## src/rtl/mul16_seq_pkg.sv

```systemverilog
// Shared types and helpers for the mul16 sequencer.
// Optional build macro: MUL16_ZERO_SKIP_EN (zero-byte slot skipping, used by mul16_seq_ctrl).
package mul16_seq_pkg;

    typedef enum logic [2:0] {
        IDLE  = 3'd0,
        ISSUE = 3'd1,
        DRAIN = 3'd2,
        SUM   = 3'd3,
        DONE  = 3'd4
    } state_t;

    typedef logic [1:0] slot_t;

    localparam slot_t SLOT_LL = 2'd0;
    localparam slot_t SLOT_LH = 2'd1;
    localparam slot_t SLOT_HL = 2'd2;
    localparam slot_t SLOT_HH = 2'd3;

    // Issue order tables, position 0 in bits [1:0].
    localparam logic [7:0] ORDER_LL_FIRST = {SLOT_HH, SLOT_HL, SLOT_LH, SLOT_LL};
    localparam logic [7:0] ORDER_LH_FIRST = {SLOT_HH, SLOT_LL, SLOT_HL, SLOT_LH};

    typedef struct packed {
        logic  found;
        slot_t slot;
    } pick_t;

    function automatic slot_t order_slot(input logic lh_first, input logic [1:0] pos);
        logic [7:0] tbl;
        tbl = lh_first ? ORDER_LH_FIRST : ORDER_LL_FIRST;
        return tbl[{pos, 1'b0} +: 2];
    endfunction

    // Earliest slot, in issue order, whose bit is set in the pending mask.
    function automatic pick_t first_pending(input logic lh_first, input logic [3:0] pending);
        pick_t r;
        slot_t s;
        r.found = 1'b0;
        r.slot  = SLOT_LL;
        for (int p = 3; p >= 0; p--) begin
            s = order_slot(lh_first, 2'(p));
            if (pending[s]) begin
                r.found = 1'b1;
                r.slot  = s;
            end
        end
        return r;
    endfunction

    // Slot id bit 1 selects the byte of a, bit 0 the byte of b.
    function automatic logic [7:0] slot_a_byte(input logic [15:0] x, input slot_t s);
        return s[1] ? x[15:8] : x[7:0];
    endfunction

    function automatic logic [7:0] slot_b_byte(input logic [15:0] x, input slot_t s);
        return s[0] ? x[15:8] : x[7:0];
    endfunction

endpackage

```

## src/rtl/mul16_cap_pipe.sv

```systemverilog
// Delay line of {valid, slot_id} matching the shared multiplier latency.
// DEPTH=0 passes the issue straight through so capture happens in the issue cycle.
module mul16_cap_pipe
    import mul16_seq_pkg::*;
#(
    parameter int DEPTH = 1
) (
    input  logic  clk,
    input  logic  rst,
    input  logic  in_valid,
    input  slot_t in_slot,
    output logic  out_valid,
    output slot_t out_slot,
    output logic  more
);

    if (DEPTH == 0) begin : g_comb
        assign out_valid = in_valid;
        assign out_slot  = in_slot;
        assign more      = 1'b0;
    end else begin : g_reg
        logic [DEPTH-1:0] v_q;
        slot_t            s_q [DEPTH];

        // Shift issue tags toward the capture point; reset drops all in-flight entries.
        always_ff @(posedge clk or posedge rst) begin
            if (rst) begin
                v_q <= '0;
                for (int i = 0; i < DEPTH; i++) s_q[i] <= SLOT_LL;
            end else begin
                v_q[0] <= in_valid;
                s_q[0] <= in_slot;
                for (int i = 1; i < DEPTH; i++) begin
                    v_q[i] <= v_q[i-1];
                    s_q[i] <= s_q[i-1];
                end
            end
        end

        assign out_valid = v_q[DEPTH-1];
        assign out_slot  = s_q[DEPTH-1];

        // Entries that will still be in flight after the next edge (exiting stage excluded).
        always_comb begin
            more = 1'b0;
            for (int i = 0; i < DEPTH - 1; i++) more = more | v_q[i];
        end
    end

endmodule

```

## src/rtl/mul16_seq_ctrl.sv

```systemverilog
// Sequencer for a 16x16 multiply built from one shared 8x8 multiplier.
// Issues the four byte products, captures the partials for the external adder,
// registers the adder output and returns it over valid/ready.
// Optional build macro: MUL16_ZERO_SKIP_EN skips slots with a zero operand byte.
// Handshakes: a transfer happens on a rising clk edge where valid and ready are both high;
// the source holds its data stable while valid is high and ready is low.
module mul16_seq_ctrl
    import mul16_seq_pkg::*;
#(
    parameter int MUL_LAT             = 1,
    parameter bit SLOT_ORDER_LH_FIRST = 1'b0
) (
    input  logic        clk,
    input  logic        rst,
    input  logic        in_valid,
    output logic        in_ready,
    input  logic [15:0] a,
    input  logic [15:0] b,
    output logic        mul_en,
    output logic [7:0]  mul_a,
    output logic [7:0]  mul_b,
    input  logic [15:0] mul_p,
    output logic [15:0] ll,
    output logic [15:0] lh,
    output logic [15:0] hl,
    output logic [15:0] hh,
    input  logic [31:0] sum_in,
    output logic        out_valid,
    input  logic        out_ready,
    output logic [31:0] result,
    output logic        busy
);

    state_t      state, state_nxt;
    logic [15:0] a_q, b_q;
    logic [3:0]  pending, acc_mask, pend_after;
    slot_t       cur_slot, cap_slot;
    pick_t       acc_pick, iss_pick;
    logic        accept, cap_valid, cap_more;

    assign accept = in_valid && in_ready;
    assign busy   = (state != IDLE);

    // Slot masks: what a new pair needs issued, and what remains after the current issue.
    always_comb begin
        acc_mask = 4'b1111;
`ifdef MUL16_ZERO_SKIP_EN
        for (int s = 0; s < 4; s++) begin
            if (slot_a_byte(a, slot_t'(s)) == 8'h00 || slot_b_byte(b, slot_t'(s)) == 8'h00)
                acc_mask[s] = 1'b0;
        end
`endif
        pend_after = pending & ~(4'b0001 << cur_slot);
        acc_pick   = first_pending(SLOT_ORDER_LH_FIRST, acc_mask);
        iss_pick   = first_pending(SLOT_ORDER_LH_FIRST, pend_after);
    end

    // Next-state and handshake/issue strobes.
    always_comb begin
        state_nxt = state;
        in_ready  = 1'b0;
        out_valid = 1'b0;
        mul_en    = 1'b0;
        case (state)
            IDLE: begin
                in_ready = 1'b1;
                if (in_valid) state_nxt = acc_pick.found ? ISSUE : SUM;
            end
            ISSUE: begin
                mul_en = 1'b1;
                if (!iss_pick.found) state_nxt = (MUL_LAT > 0) ? DRAIN : SUM;
            end
            DRAIN: begin
                if (!cap_more) state_nxt = SUM;
            end
            SUM: state_nxt = DONE;
            DONE: begin
                out_valid = 1'b1;
                if (out_ready) state_nxt = IDLE;
            end
            default: state_nxt = IDLE;
        endcase
    end

    // State, operand latch and issue registers; mul_a/mul_b are loaded on the edge
    // entering each issue cycle and otherwise hold.
    always_ff @(posedge clk or posedge rst) begin
        if (rst) begin
            state    <= IDLE;
            a_q      <= '0;
            b_q      <= '0;
            pending  <= '0;
            cur_slot <= SLOT_LL;
            mul_a    <= '0;
            mul_b    <= '0;
        end else begin
            state <= state_nxt;
            if (accept) begin
                a_q      <= a;
                b_q      <= b;
                pending  <= acc_mask;
                cur_slot <= acc_pick.slot;
                if (acc_pick.found) begin
                    mul_a <= slot_a_byte(a, acc_pick.slot);
                    mul_b <= slot_b_byte(b, acc_pick.slot);
                end
            end else if (state == ISSUE) begin
                pending <= pend_after;
                if (iss_pick.found) begin
                    cur_slot <= iss_pick.slot;
                    mul_a    <= slot_a_byte(a_q, iss_pick.slot);
                    mul_b    <= slot_b_byte(b_q, iss_pick.slot);
                end
            end
        end
    end

    mul16_cap_pipe #(.DEPTH(MUL_LAT)) u_cap_pipe (
        .clk       (clk),
        .rst       (rst),
        .in_valid  (mul_en),
        .in_slot   (cur_slot),
        .out_valid (cap_valid),
        .out_slot  (cap_slot),
        .more      (cap_more)
    );

    // Partials: cleared on acceptance, written only when a tagged product arrives.
    always_ff @(posedge clk or posedge rst) begin
        if (rst) begin
            ll <= '0;
            lh <= '0;
            hl <= '0;
            hh <= '0;
        end else if (accept) begin
            ll <= '0;
            lh <= '0;
            hl <= '0;
            hh <= '0;
        end else if (cap_valid) begin
            case (cap_slot)
                SLOT_LL: ll <= mul_p;
                SLOT_LH: lh <= mul_p;
                SLOT_HL: hl <= mul_p;
                default: hh <= mul_p;
            endcase
        end
    end

    // Result register takes the adder output once all partials have settled.
    always_ff @(posedge clk or posedge rst) begin
        if (rst) result <= '0;
        else if (state == SUM) result <= sum_in;
    end

endmodule
```

## config.mk

```make
export PLATFORM = ihp-sg13g2
export DESIGN_NAME = mul16_seq_ctrl
export DESIGN_NICKNAME = d
export VERILOG_FILES = /design/src/rtl/mul16_seq_pkg.sv /design/src/rtl/mul16_cap_pipe.sv /design/src/rtl/mul16_seq_ctrl.sv
export SDC_FILE = /design/constraint.sdc
export NUM_CORES = 1
export LEC_CHECK = 0
export BUFFER_PORTS_ARGS = -buffer_cell sg13g2_buf_1
export CORE_MARGIN = 20
export CORE_UTILIZATION = 48
export DETAILED_ROUTE_END_ITERATION = 8
export PLACE_DENSITY = 0.76
export SLEW_MARGIN = 20
export SYNTH_ARGS = -nofsm -noshare
export SYNTH_HDL_FRONTEND = slang
export SYNTH_HIERARCHICAL = 1
export SYNTH_SLANG_ARGS = --single-unit
```

## constraint.sdc

```tcl
create_clock -name clk -period 3.9 [get_ports clk]
set_clock_uncertainty 0.15 [all_clocks]
set_input_delay 0.78 -clock clk [delete_from_list [all_inputs] [get_ports clk]]
set_output_delay 0.78 -clock clk [all_outputs]
set_load 0.01 [all_outputs]
```

=== Word level (Yosys, flattened, before mapping) ===
Index checks and enable logic that the tools add are counted.

* Eq/ne operators: 10
* Reduce and logical (&&, ||, !) cells: 17
* Bitwise operators: 2
* Shift-type cells: 1
* Multiplexer cells: 36

{| class="wikitable"
|+ Operator list
! kind !! number
|-
| two-way mux 16 bit || 12
|-
| two-way mux 8 bit || 8
|-
| two-way mux 3 bit || 7
|-
| one-hot mux 3 bit (5 select lines) || 1
|-
| nonzero test 2 bit || 6
|-
| AND reduction 2 bit || 5
|-
| two-way mux 4 bit || 2
|-
| equality test 3 x 2 -> 1 bit, second input constant || 2
|-
| two-way mux 2 bit || 3
|-
| != test 2 bit, second input constant || 3
|-
| bitwise AND 4 bit || 1
|-
| inverter 4 bit || 1
|-
| << shifter 1 x 2 -> 4 bit, first input constant || 1
|-
| equality test 3 x 1 -> 1 bit, second input constant || 1
|-
| equality test 3 bit, second input constant || 1
|-
| logical NOT 3 bit || 1
|-
| two-way mux 1 bit || 3
|-
| AND reduction 3 bit || 1
|-
| nonzero test 3 bit || 1
|-
| OR reduction 3 bit || 1
|-
| equality test 2 x 1 -> 1 bit, second input constant || 1
|-
| equality test 2 bit, second input constant || 1
|-
| logical NOT 2 bit || 1
|-
| != test 2 x 1 -> 1 bit, second input constant || 1
|-
| logical AND 1 bit || 1
|}

* Output and inout bits: 116
* Word-level logic and storage cells: 80
* Input bits: 84
* Flip-flop bits (word level): 156

=== Logic depth before layout (Yosys ltp) ===
Gate-level depths: netlist (run 1).

* Depth after elaboration: 11
* Gate-level depth with buffers: 8

=== Cells and area by module ===
The synthesis (run 1) kept the hierarchy.

{| class="wikitable"
|+ Modules (own cells, without submodules)
! module !! area an instance (um^2) !! instances !! cells an instance !! sequential area each (um^2)
|-
| mul16_seq_ctrl || 12488.5 || 1 || 657 || 7495.3
|-
| mul16_cap_pipe || 168.7 || 1 || 6 || 147.0
|}

=== Worst setup path after synthesis (run 1) ===
OpenSTA, ideal clock, no wires.

* Kind: in2reg
* Start point: input port in_valid
* End point: register b_q[10]
* Data arrival time: 1.378 ns
* Buffers on the path: 3
* Stages on the path: 7
* Setup slack: 2.244 ns
* Cells stage by stage: nor2b_1 > and2_1 > buf_4 > buf_8 > buf_2 > nand2_1 > o21ai_1

* Longest elaborated chain between the ends: 1

{| class="wikitable"
|+ Ends and longest elaborated chain
! element !! RTL line !! RTL
|-
| from (decl) || mul16_seq_ctrl.sv:15 || <nowiki>input logic in_valid,</nowiki>
|-
| logical AND 1 bit || mul16_seq_ctrl.sv:41 || <nowiki>assign accept = in_valid && in_ready;</nowiki>
|-
| to (signal assigned) || mul16_seq_ctrl.sv:91 || <nowiki>b_q <= '0;</nowiki>
|-
| to (signal assigned) || mul16_seq_ctrl.sv:100 || <nowiki>b_q <= b;</nowiki>
|-
| to (decl) || mul16_seq_ctrl.sv:35 || <nowiki>logic [15:0] a_q, b_q;</nowiki>
|}

No other way between the ends.
A chain may end at the register's enable or synchronous reset.

=== Worst setup path in the final report (run 1) ===
* Start point: register state[1]
* End point: output port mul_en

* Longest elaborated chain between the ends: 2

{| class="wikitable"
|+ Ends and longest elaborated chain
! element !! RTL line !! RTL
|-
| from (decl) || mul16_seq_ctrl.sv:34 || <nowiki>state_t state, state_nxt;</nowiki>
|-
| from (signal assigned) || mul16_seq_ctrl.sv:97 || <nowiki>state <= state_nxt;</nowiki>
|-
| equality test 3 x 1 -> 1 bit || mul16_seq_ctrl.sv:64 || <nowiki>case (state)</nowiki>
|-
| two-way mux 1 bit || mul16_seq_ctrl.sv:64 ||
|-
| to (decl) || mul16_seq_ctrl.sv:19 || <nowiki>output logic mul_en,</nowiki>
|}

No other way between the ends.

==> results of run 1 <==
cell usage after synthesis:
cell type	number	area share (%)
buf_16	3	1.1
nor3_2	12	1.5
nand2_1	166	9.5
mux2_1	43	6.2
dfrbpq_1	156	60
and3_1	1	0.10
buf_4	8	0.92
o21ai_1	38	2.7
a21oi_1	81	5.8
inv_1	49	2.1
nor2_1	3	0.17
nor4_2	3	0.52
or3_1	3	0.30
nand2_2	1	0.086
inv_2	1	0.057
mux2_2	1	0.16
nor2_2	2	0.17
nor3_1	7	0.50
nand2b_1	3	0.22
a21o_1	3	0.30
nand3_1	5	0.36
buf_1	19	1.1
nor2b_1	3	0.22
or2_1	4	0.29
nand3b_1	2	0.20
or2_2	1	0.086
tielo	1	0.057
and2_1	3	0.22
buf_8	8	1.5
buf_2	14	1.0
a21oi_2	2	0.23
a221oi_1	17	1.9
worst max-delay path: stages, from the launching register on:
cell	delay, ns
dfrbpq_1	0.23
nor2_2	0.12
nand2_2	0.12
inv_1	0.12
buf_1	0.14
sequential cells by signal (all words and copies together), names as in the netlist:
name and cells:
cur_slot 2, pending 4, u_cap_pipe/out_slot 2, mul_b 8, hh 16, state 3, result 32, a_q 16
mul_a 8, u_cap_pipe/out_valid 1, lh 16, hl 16, ll 16, b_q 16
final timing paths:
path                                              start                               end  slack [ns]  cells past startpoint
worst max-delay path               state[1]$_DFFE_PP0P_                            mul_en        1.87                      4
worst min-delay path            cur_slot[0]$_DFFE_PP0P_  u_cap_pipe/out_slot[0]$_DFF_PP0_        0.10                      0
worst max register to register  cur_slot[0]$_DFFE_PP0P_              mul_b[4]$_DFFE_PP0P_        2.05                      8
worst min register to register  cur_slot[0]$_DFFE_PP0P_  u_cap_pipe/out_slot[0]$_DFF_PP0_        0.10                      0
max in group asynchronous                           rst            result[24]$_DFFE_PP0P_        2.09                      6
min in group asynchronous                           rst    u_cap_pipe/out_valid$_DFF_PP0_        0.50                      2
power groups by stage:
stage	Sequential (mW)	Combinational, mW	Clock [mW]
floorplan	3.59	1.34	0
global placement	3.52	1.83	0
detailed placement	3.54	1.88	0
CTS	3.53	1.88	1.76
global route	3.59	2.08	1.83
finish	3.53	1.86	1.74
cell families (layout without fill, tap and decap cells):
group           after synthesis  count (layout)  synth area share (%)
simple gates                219             219                  14.5
buf+inv                     102             383                  7.74
compound gates              141             141                  11.0
flops                       156             156                  60.4
other cells                   1               1                0.0573
mux                          44              44                  6.32
routing by layer:
layer | vias up | global-route usage, %
Metal1 | 2885 | -
Metal2 | 2451 | 21.2
Metal3 | 64 | 13.9
Metal4 | 0 | 0
Metal5 | - | 0
cell type report:
| type | instances | area, sq um | share of cell area, % |
|---|---|---|---|
| tie cells | 1 | 7.26 | 0.0468 |
| inverters | 50 | 274 | 1.77 |
| repair buffers | 280 | 2030 | 13.1 |
| clock inverters | 4 | 21.8 | 0.140 |
| flip-flops and latches | 156 | 7640 | 49.3 |
| clock buffers | 49 | 1500 | 9.70 |
| multi-input cells | 404 | 4030 | 26.0 |
==> results by group, run 1 <==
CTS
  – Clock tree sinks: 156
  – Worst skew pair latency: 0.37 ns
  – CTS resizes: 0
  – Hold bufs inserted after CTS: 0
  – Postcts setup bufs: 0
  – Clk slew on worst S/H paths: 0.03 ns
  – H-tree depth: 5
  – Clock Path Buffers: 3
  – TritonCTS clock tree: done
  – Root Buffer: buf_8
  – CTS Buf Count: around 50

Synthesis
  – Syn nets: 747
  – Synth unique cells: 32
  – Sequential share of the synthesized area: between 60% and 70%
  – Avg Cell Area, Syn: 19.1 sq um
  – Mapped Cells: between 600 and 700
  – Mapped Area: around 13000 sq um
  – Register bit total from synthesis: 156
  – Yosys warns: 4

Floorplanning
  – Core ar.: 25700 sq um
  – Tap cells: 0
  – Initial core utilization: between 40% and 50%
  – FP Rows: 42
  – DIE WIDTH: 202 microns
  – Die height: 202 microns
  – Num ports: 200
  – Die area: 41000 sq um

Routing
  – Metal4 wire len: approximately 310 microns
  – Drc violations: 0
  – Wire length on Metal3: 11800 microns
  – Metal2 WL: 14000 microns
  – Starting DRT DRC Count: 251
  – Post-route ant nets: 0
  – Final WL: 26200 microns
  – Uppermost layer routed: Metal4
  – Vias per cell: approximately 5.7
  – Avg WL per Cell: 27.7 microns
  – Vias: 5400
  – DRT Pass-1 Iters: 4

Global route
  – Vias in the first global route: slightly below 6000
  – GRT Overall Usage: 8.56%
  – Initial antenna violation count: 0
  – Largest net degree at the start of global routing: 17
  – First-pass GRT wire length: roughly 41000 microns
  – Remaining Overflow, GRT: 0

Power
  – Combinational share of power: between 20% and 30%
  – Max VDD drop: 9860 uV
  – P_sw: 1.86 mW
  – Int Power: 5.27 mW
  – Clk pwr share: 24.5%
  – Lkg Pwr: 740 nW
  – Seq pwr share: 49.4%
  – Power per cell area: between 400 and 500 nW/um^2
  – PnR Total Power: just over 7 mW
  – Sw Ratio: around a quarter

Cells and area
  – N_diodes: 0
  – Most frequent cells in the layout: 280 x buf_1, 166 x nand2_1, 156 x dfrbpq_1, 81 x a21oi_1, 53 x inv_1
  – Cell area after layout: 15500 sq um
  – Final Net Count: 1026
  – Layout cell share with drive strength beyond 1: 7.63%
  – Filler cell count: ~1300
  – Fin cells: 944
  – Commonest non-fill, non-tap cell in the layout: buf_1
  – Area growth, synth to finish: 22.5%
  – Final core occ: 60.4%

Place
  – Port Buf Inserts: 199
  – Worst slack, placed: 1.53 ns
  – Dpl cell area: 14000 sq um
  – Post-DP HPWL: just over 20000 microns
  – # placed instances: 891
  – Routability Congestion: approximately 0.6

STA
  – Fin crit period: 2.03 ns
  – Final number of max-transition violations: 0
  – Final setup margin: between 1.5 and 2 ns
  – Achievable frequency: 0.492 GHz
  – Max-fanout violation count: 1
  – Endpoints failing setup: 0
  – Final hold viol count: 0
  – Rel. slew slack: 83.7%
  – Unrepaired setup endpoints after global routing: false
  – Tcrit/Tclk final: 52.1%
  – Final hold slack: between 0.1 and 0.15 ns
  – Setup TNS: 0 ns
  – Worst Max-Slew Pin Slew: 0.408 ns

Job
  – Max Cap Violations: 0

Hold path
  – Worst Hold Class: reg -> reg

Run status
  – Status: finished, violations left
  – Failing checks: fanout limit

Worst setup path
  – Crit. End Element: primary output
  – Crit Path Class: reg -> out
  – CP arrival: 1.10 ns
  – Crit path launch type: flip-flop
  – Maximum fanout along the worst path: 7
  – Worst EP required: approximately 3.0 ns
(Power assumes the default switching activity.)
==> run 2, diff against run 1 <==
--- a/config.mk
+++ b/config.mk
@@ -5,6 +5,7 @@
 export SDC_FILE = /design/constraint.sdc
 export NUM_CORES = 1
 export LEC_CHECK = 0
+export ABC_AREA = 1
 export BUFFER_PORTS_ARGS = -buffer_cell sg13g2_buf_1
 export CORE_MARGIN = 20
 export CORE_UTILIZATION = 48
==> constraint.sdc (replaced) <==
create_clock -name clk -period 1.6 [get_ports clk]
set_clock_uncertainty 0.15 [all_clocks]
set_input_delay 0.32 -clock clk [delete_from_list [all_inputs] [get_ports clk]]
set_output_delay 0.32 -clock clk [all_outputs]
set_load 0.01 [all_outputs]
==> run 2 against run 1 <==
  * Global-route usage grew 0.87 points
  * Total power grew 150%
  * Highest routed layer is now Metal5
  * Critical endpoint unchanged
  * Worst hold slack lost 0.10 ns
  * Count of clock-buffer cells in the layout is the same
  * Register-to-register slack lost 1.9 ns
  * The flow still finishes with violations (fanout limit)
==> results by group, run 2 <==
Synthesis
  – Yosys warns: 4
  – Complex-gate fraction of the synthesized area: 10.1%
  – Synth Flop Type: dfrbpq_1
  – Post-synthesis mux area share: 5.01%
  – Mapped Area: 12300 sq um
  – Ranking of synthesized cells by area: dfrbpq_1 62%, nand2_1 8.4%, o21ai_1 6.4%
  – Syn nets: 724
  – Post-synthesis simple-gate area fraction: between 10% and 20%
  – Top-count cell post-synth: dfrbpq_1
  – Leading area contributor after synthesis: dfrbpq_1
  – Largest family of logic cells by synthesized area: simple AND/OR/NAND/NOR gates
  – Synth top cells by count: 156 x dfrbpq_1, 142 x nand2_1, 87 x o21ai_1
  – Avg Cell Area, Syn: 19.3 sq um
  – Mapped Cells: 640
  – Register bit total from synthesis: 156
  – Synth top area share: 62.0%
  – Synth unique cells: 25
  – XOR/XNOR Fraction of Synth Area: 0%
  – Sequential share of the synthesized area: 62.0%

STA
  – Worst Max-Slew Pin Slew: 0.279 ns
  – Fin crit period: 1.55 ns
  – Final number of max-transition violations: 0
  – Final hold viol count: 0
  – Rel. slew slack: 88.9%
  – Max-fanout violation count: 1
  – Tcrit/Tclk final: 97.0%
  – Achievable frequency: 0.644 GHz
  – Endpoints failing setup: 0
  – Unrepaired setup endpoints after global routing: false
  – Final hold slack: 0.00177 ns
  – Setup TNS: 0 ns

Cells and area
  – Most frequent cells in the layout: 265 x buf_1, 156 x dfrbpq_1, 142 x nand2_1, 87 x o21ai_1, 60 x dlygate4sd3_1
  – Max FFs per register: 32
  – Register area: 7640 sq um
  – Filler cell count: 1126
  – Commonest non-fill, non-tap cell in the layout: buf_1
  – Area of the multi-input gates: 3900 sq um
  – Final Net Count: 1083
  – Layout cell share with drive strength beyond 1: 12.8%
  – Area growth, synth to finish: 33.6%
  – Biggest register: result

Power
  – Lkg Pwr: 662 nW
  – Max VDD drop: ~14000 uV
  – Power per cell area: 1070 nW/um^2

Floorplanning
  – Initial core utilization: 49.7%
  – FP Rows: 41
  – Core ar.: 24800 sq um
  – Die height: about 200 microns
  – Tap cells: 0
  – Die area: 40100 sq um
  – DIE WIDTH: 200 microns
  – Num ports: 200

Global route
  – Vias in the first global route: 5870
  – Largest net degree at the start of global routing: 17
  – First-pass GRT wire length: 42400 microns
  – GRT Overall Usage: 9.43%
  – Remaining Overflow, GRT: 0
  – Initial antenna violation count: 1

Routing
  – Final WL: approximately 28000 microns
  – Vias: roughly 5600
  – Vias per cell: 5.61
  – Post-route ant nets: 0
  – Starting DRT DRC Count: between 200 and 300
  – Avg WL per Cell: approximately 28 microns
  – DRT Pass-1 Iters: 4
  – Drc violations: 0

Worst setup path
  – CP dominant cell by count: buf_1
  – Critical-path cell list: buf_1 -> nor3_2 -> buf_8 -> buf_1
  – Reg2reg path depth: 11
  – Crit Path Class: reg -> out
  – Worst EP required: roughly 1.1 ns
  – CP arrival: 1.08 ns
  – Crit. End Element: primary output
  – R2R Setup Slk: 0.13 ns
  – Max stage delay on crit path: 0.21 ns
  – CP max stage cell: dfrbpq_1
  – Maximum fanout along the worst path: 6
  – Crit path launch type: flip-flop

CTS
  – CTS Buf Count: 49
  – H-tree depth: 5
  – TritonCTS clock tree: done
  – Clock Path Buffers: 3
  – Postcts setup bufs: 0
  – Clk slew on worst S/H paths: 0.03 ns
  – Clock tree sinks: between 150 and 200
  – Root Buffer: buf_8
  – Worst skew pair latency: roughly 0.37 ns

Place
  – Post-DP HPWL: 19800 microns
  – Routability Congestion: around 0.53
  – Port Buf Inserts: 199

Hold path
  – Worst Hold Class: in -> reg
  – Hold depth: 2

Job
  – Max Cap Violations: 0

Run status
  – Failing checks: fanout limit
  – Status: finished, violations left
==> run 2: cell type report <==
type	instances	share of cell area [%]
Clock inverter	4	0.132
Tie cell	1	0.0441
Clock buffer	49	9.14
Antenna cell	1	0.0331
Timing Repair Buffer	342	19.0
Inverter	40	1.47
Multi-Input combinational cell	409	23.7
Sequential cell	156	46.4
==> run 2: layer usage <==
metal	vias to the layer above	wire length [microns]	track usage, %
Metal5	-	1	0
Metal1	2930	-	-
Metal2	2577	15300	24.4
Metal3	114	12500	14.3
Metal4	2	723	0.235
==> run 2: final timing paths <==
kind	startpoint	to
min in group asynchronous	rst	u_cap_pipe/out_valid$_DFF_PP0_
worst max register to register	cur_slot[1]$_DFFE_PP0P_	mul_b[0]$_DFFE_PP0P_
worst min register to register	hl[0]$_DFFE_PP0P_	hl[0]$_DFFE_PP0P_
worst min-delay path	a[13]	a_q[13]$_DFFE_PP0P_
worst max-delay path	state[1]$_DFFE_PP0P_	mul_en
max in group asynchronous	rst	lh[6]$_DFFE_PP0P_
==> run 2: logic make-up after synthesis <==
logic type / Yosys count
AO/OA/AOI/OAI: 128
buffers and inverters: 74
flip-flops: 156
multiplexers: 34
other: 1
AND/OR/NAND/NOR: 247
==> run 2: where the power goes <==
part / internal [mW] / switching, mW
Combinational: 1.98 / 2.94
Sequential: 7.84 / 0.612
Clock: 2.97 / 1.32
Total: 12.8 / 4.87
==> run 2: through the flow <==
step	util, %	setup WS, ns	cell area (sq um)	power [mW]	instances
2_1_floorplan	-	0.255	12300	11.6	640
3_3_place_gp	56.2	0.0866	13900	13.1	888
3_5_place_dp	56.2	0.0610	13900	13.2	888
4_1_cts	66.3	0.0209	16400	17.6	1000
5_1_grt	66.4	0.00565	16500	18.6	1002
6_report	66.4	0.0474	16500	17.7	1002
==> run 2: timing repair <==
action | in CTS | in global routing
hold endpoints to repair | 59 | 1
hold buffers | 59 | 1
cloned | 0 | 0
setup endpoints to repair | 1 | 4
gates resized for setup | 1 | 3
==> run 2: worst max-delay path: cells and delay by family (launching register included) <==
family	cells	cell delay, ns
buffers and inverters	3	0.35
flip-flops	1	0.21
AND/OR/NAND/NOR	1	0.16
==> run 3, diff against run 2 <==
--- a/config.mk
+++ b/config.mk
@@ -5,9 +5,8 @@
 export SDC_FILE = /design/constraint.sdc
 export NUM_CORES = 1
 export LEC_CHECK = 0
-export ABC_AREA = 1
 export BUFFER_PORTS_ARGS = -buffer_cell sg13g2_buf_1
-export CORE_MARGIN = 20
+export CORE_MARGIN = 24
 export CORE_UTILIZATION = 48
 export DETAILED_ROUTE_END_ITERATION = 8
 export PLACE_DENSITY = 0.76
==> run 3 against run 2 <==
  * Maximum frequency increased by 4.9%
  * Critical path type is now reg -> reg
  * The run still ends with fanout limit unresolved
  * Total power up 0.50%
  * Setup slack gained 0.073 ns
  * Combinational power about the same
  * Clock power hardly changed
  * Register-to-register slack barely moved
  * Wire length is 0.19% higher
  * Flip-flop and latch count did not move
  * Critical path depth is 2 higher
  * Final area is 2.3% higher
  * Core utilization fell by 1.1 points
==> results by group, run 3 (synthesis gave the netlist of run 1 again) <==
Cells and area
  – Area of the multi-input gates: 4030 sq um
  – Most frequent cells in the layout: 273 x buf_1, 166 x nand2_1, 156 x dfrbpq_1, 81 x a21oi_1, 61 x dlygate4sd3_1
  – Filler cell count: approximately 1200
  – Register area: 7640 sq um
  – Max FFs per register: 32
  – Final Net Count: ~1100
  – N_diodes: 0
  – Biggest register: result
  – Fin cells: 1026
  – Area growth, synth to finish: 33.0%
  – Commonest non-fill, non-tap cell in the layout: buf_1
  – Layout cell share with drive strength beyond 1: 9.94%

Hold path
  – Worst Hold Class: in -> reg
  – Hold path start: a[5]
  – Hold depth: 3
  – Worst Hold End: a_q[5]$_DFFE_PP0P_

Routing
  – Final WL: 28500 microns
  – Starting DRT DRC Count: ~260
  – Avg WL per Cell: 27.8 microns
  – Vias per cell: about 5.7
  – Vias: 5800
  – Post-route ant nets: 0
  – DRT Pass-1 Iters: 4
  – Drc violations: 0

Global route
  – Vias in the first global route: roughly 6200
  – Initial antenna violation count: 0
  – Largest net degree at the start of global routing: 17
  – First-pass GRT wire length: 43400 microns
  – GRT Overall Usage: 8.47%
  – Remaining Overflow, GRT: 0

Worst setup path
  – CP max stage cell: dfrbpq_1
  – Bufs and invs on worst path: 1
  – Reg2reg path depth: 6
  – Maximum fanout along the worst path: 8
  – R2R Setup Slk: approximately 0.12 ns
  – Crit path max-delay family: multiplexers
  – Crit path launch type: flip-flop
  – Crit Path Class: reg -> reg
  – Crit. End Element: flip-flop
  – Reg2reg start: cur_slot[1]$_DFFE_PP0P_
  – Max stage delay on crit path: 0.26 ns
  – CP dominant cell by count: mux2_1
  – Critical-path cell list: mux2_1 -> o21ai_1 -> a21o_1 -> buf_2 -> mux2_1 -> a221oi_1
  – CP arrival: 1.54 ns
  – Worst EP required: 1.66 ns
  – FF-to-FF End: mul_b[4]$_DFFE_PP0P_

STA
  – Unrepaired setup endpoints after global routing: false
  – Final hold viol count: 0
  – Final number of max-transition violations: 0
  – Rel. slew slack: between 80% and 90%
  – Fin crit period: 1.48 ns
  – Setup TNS: 0 ns
  – Endpoints failing setup: 0
  – Tcrit/Tclk final: between 90% and 100%
  – Max-fanout violation count: 1
  – Achievable frequency: 0.676 GHz
  – Worst Max-Slew Pin Slew: 0.314 ns

CTS
  – TritonCTS clock tree: done
  – Clock tree sinks: roughly 160
  – Clk slew on worst S/H paths: ~0.030 ns
  – Root Buffer: buf_8
  – Worst skew pair latency: 0.37 ns
  – H-tree depth: 5
  – CTS Buf Count: 49
  – Clock Path Buffers: 3

Run status
  – Status: finished, violations left
  – Failing checks: fanout limit

Floorplanning
  – Tap cells: 0
  – Die height: 210 microns
  – Core ar.: 25800 sq um
  – FP Rows: 42
  – Num ports: 200
  – Die area: 44300 sq um
  – Initial core utilization: 49.1%
  – DIE WIDTH: between 200 and 250 microns

Power
  – Int Power: between 10 and 15 mW
  – Sw Ratio: between 20% and 30%
  – Power per cell area: 1050 nW/um^2
  – Combinational share of power: 27.6%
  – Max VDD drop: ~16000 uV
  – Seq pwr share: about half
  – P_sw: 4.63 mW
  – Clk pwr share: a little under a quarter
  – Lkg Pwr: 697 nW

Job
  – Max Cap Violations: 0

Place
  – Routability Congestion: 0.587
  – Port Buf Inserts: 199
  – # placed instances: between 900 and 1000
  – Post-DP HPWL: 21400 microns
==> run 3: changes by cell type in the layout (fill, tap and decap cells not counted), sizes merged, moves of 11 or more <==
cell / delta
buf: +19
nor3: +13
a221oi: +17
nor2: -48
a21oi: +50
o21ai: -49
nand3: -11
==> run 3: worst max-delay path by stage <==
stage	startpoint	slack (ns)	cells past startpoint	endpoint
floorplan	rst	0.25	1	a_q[0]$_DFFE_PP0P_
global placement	in_valid	0.17	7	hl[11]$_DFFE_PP0P_
detailed placement	in_valid	0.15	7	lh[3]$_DFFE_PP0P_
CTS	state[1]$_DFFE_PP0P_	0.05	4	mul_en
global route	cur_slot[1]$_DFFE_PP0P_	0.02	7	mul_b[4]$_DFFE_PP0P_
finish	cur_slot[1]$_DFFE_PP0P_	0.12	6	mul_b[4]$_DFFE_PP0P_
==> run 3: layer usage <==
layer   GRT usage, %  vias up  routed length (microns)
Metal1             -     3056                        -
Metal2          20.7     2653                    15100
Metal3          13.8       91                    12900
Metal4             0        0                      498
Metal5             0        -                        0
==> run 3: final cells by class <==
type | count | share of cell area [%]
Sequential cell | 156 | 45.4
Tie cell | 1 | 0.0431
Clock inverter | 4 | 0.129
Inverter | 50 | 1.67
Timing Repair Buffer | 362 | 19.9
Multi-Input combinational cell | 404 | 23.9
Clock buffer | 49 | 8.93
==> run 3: power by group through the flow <==
| stage | registers (mW) | logic (mW) | clock network [mW] |
|---|---|---|---|
| floorplan | 8.72 | 3.26 | 0 |
| global placement | 8.58 | 4.67 | 0 |
| detailed placement | 8.62 | 4.79 | 0 |
| CTS | 8.60 | 4.90 | 4.29 |
| global route | 8.73 | 5.42 | 4.48 |
| finish | 8.60 | 4.90 | 4.26 |
==> run 3: stage by stage <==
| step | setup slack, ns | util [%] | cell area [sq um] | hold WS, ns | power, mW |
|---|---|---|---|---|---|
| global route | 0.0198 | 65.4 | 16800 | 0.000399 | 18.6 |
| floorplan | 0.255 | - | 12700 | 0.0618 | 12.0 |
| finish | 0.121 | 65.4 | 16800 | 0.00680 | 17.8 |
| CTS | 0.0463 | 65.2 | 16800 | 0.0000525 | 17.8 |
| detailed placement | 0.154 | 55.5 | 14300 | 0.128 | 13.4 |
| global placement | 0.169 | 55.5 | 14300 | 0.123 | 13.3 |
==> run 3: tightest hold or removal path: cells and delay by family <==
| family | cells | cell delay [ns] |
|---|---|---|
| compound gates | 1 | 0.06 |
| buf+inv | 2 | 0.11 |
==> run 3: timing repair <==
action / in CTS / in global routing
endpoints found under the setup margin: 1 / 1
setup buffers: 0 / 2
gates resized for setup: 1 / 0
hold buffers: 59 / 2
hold endpoints to repair: 67 / 4
pin swaps: 0 / 1
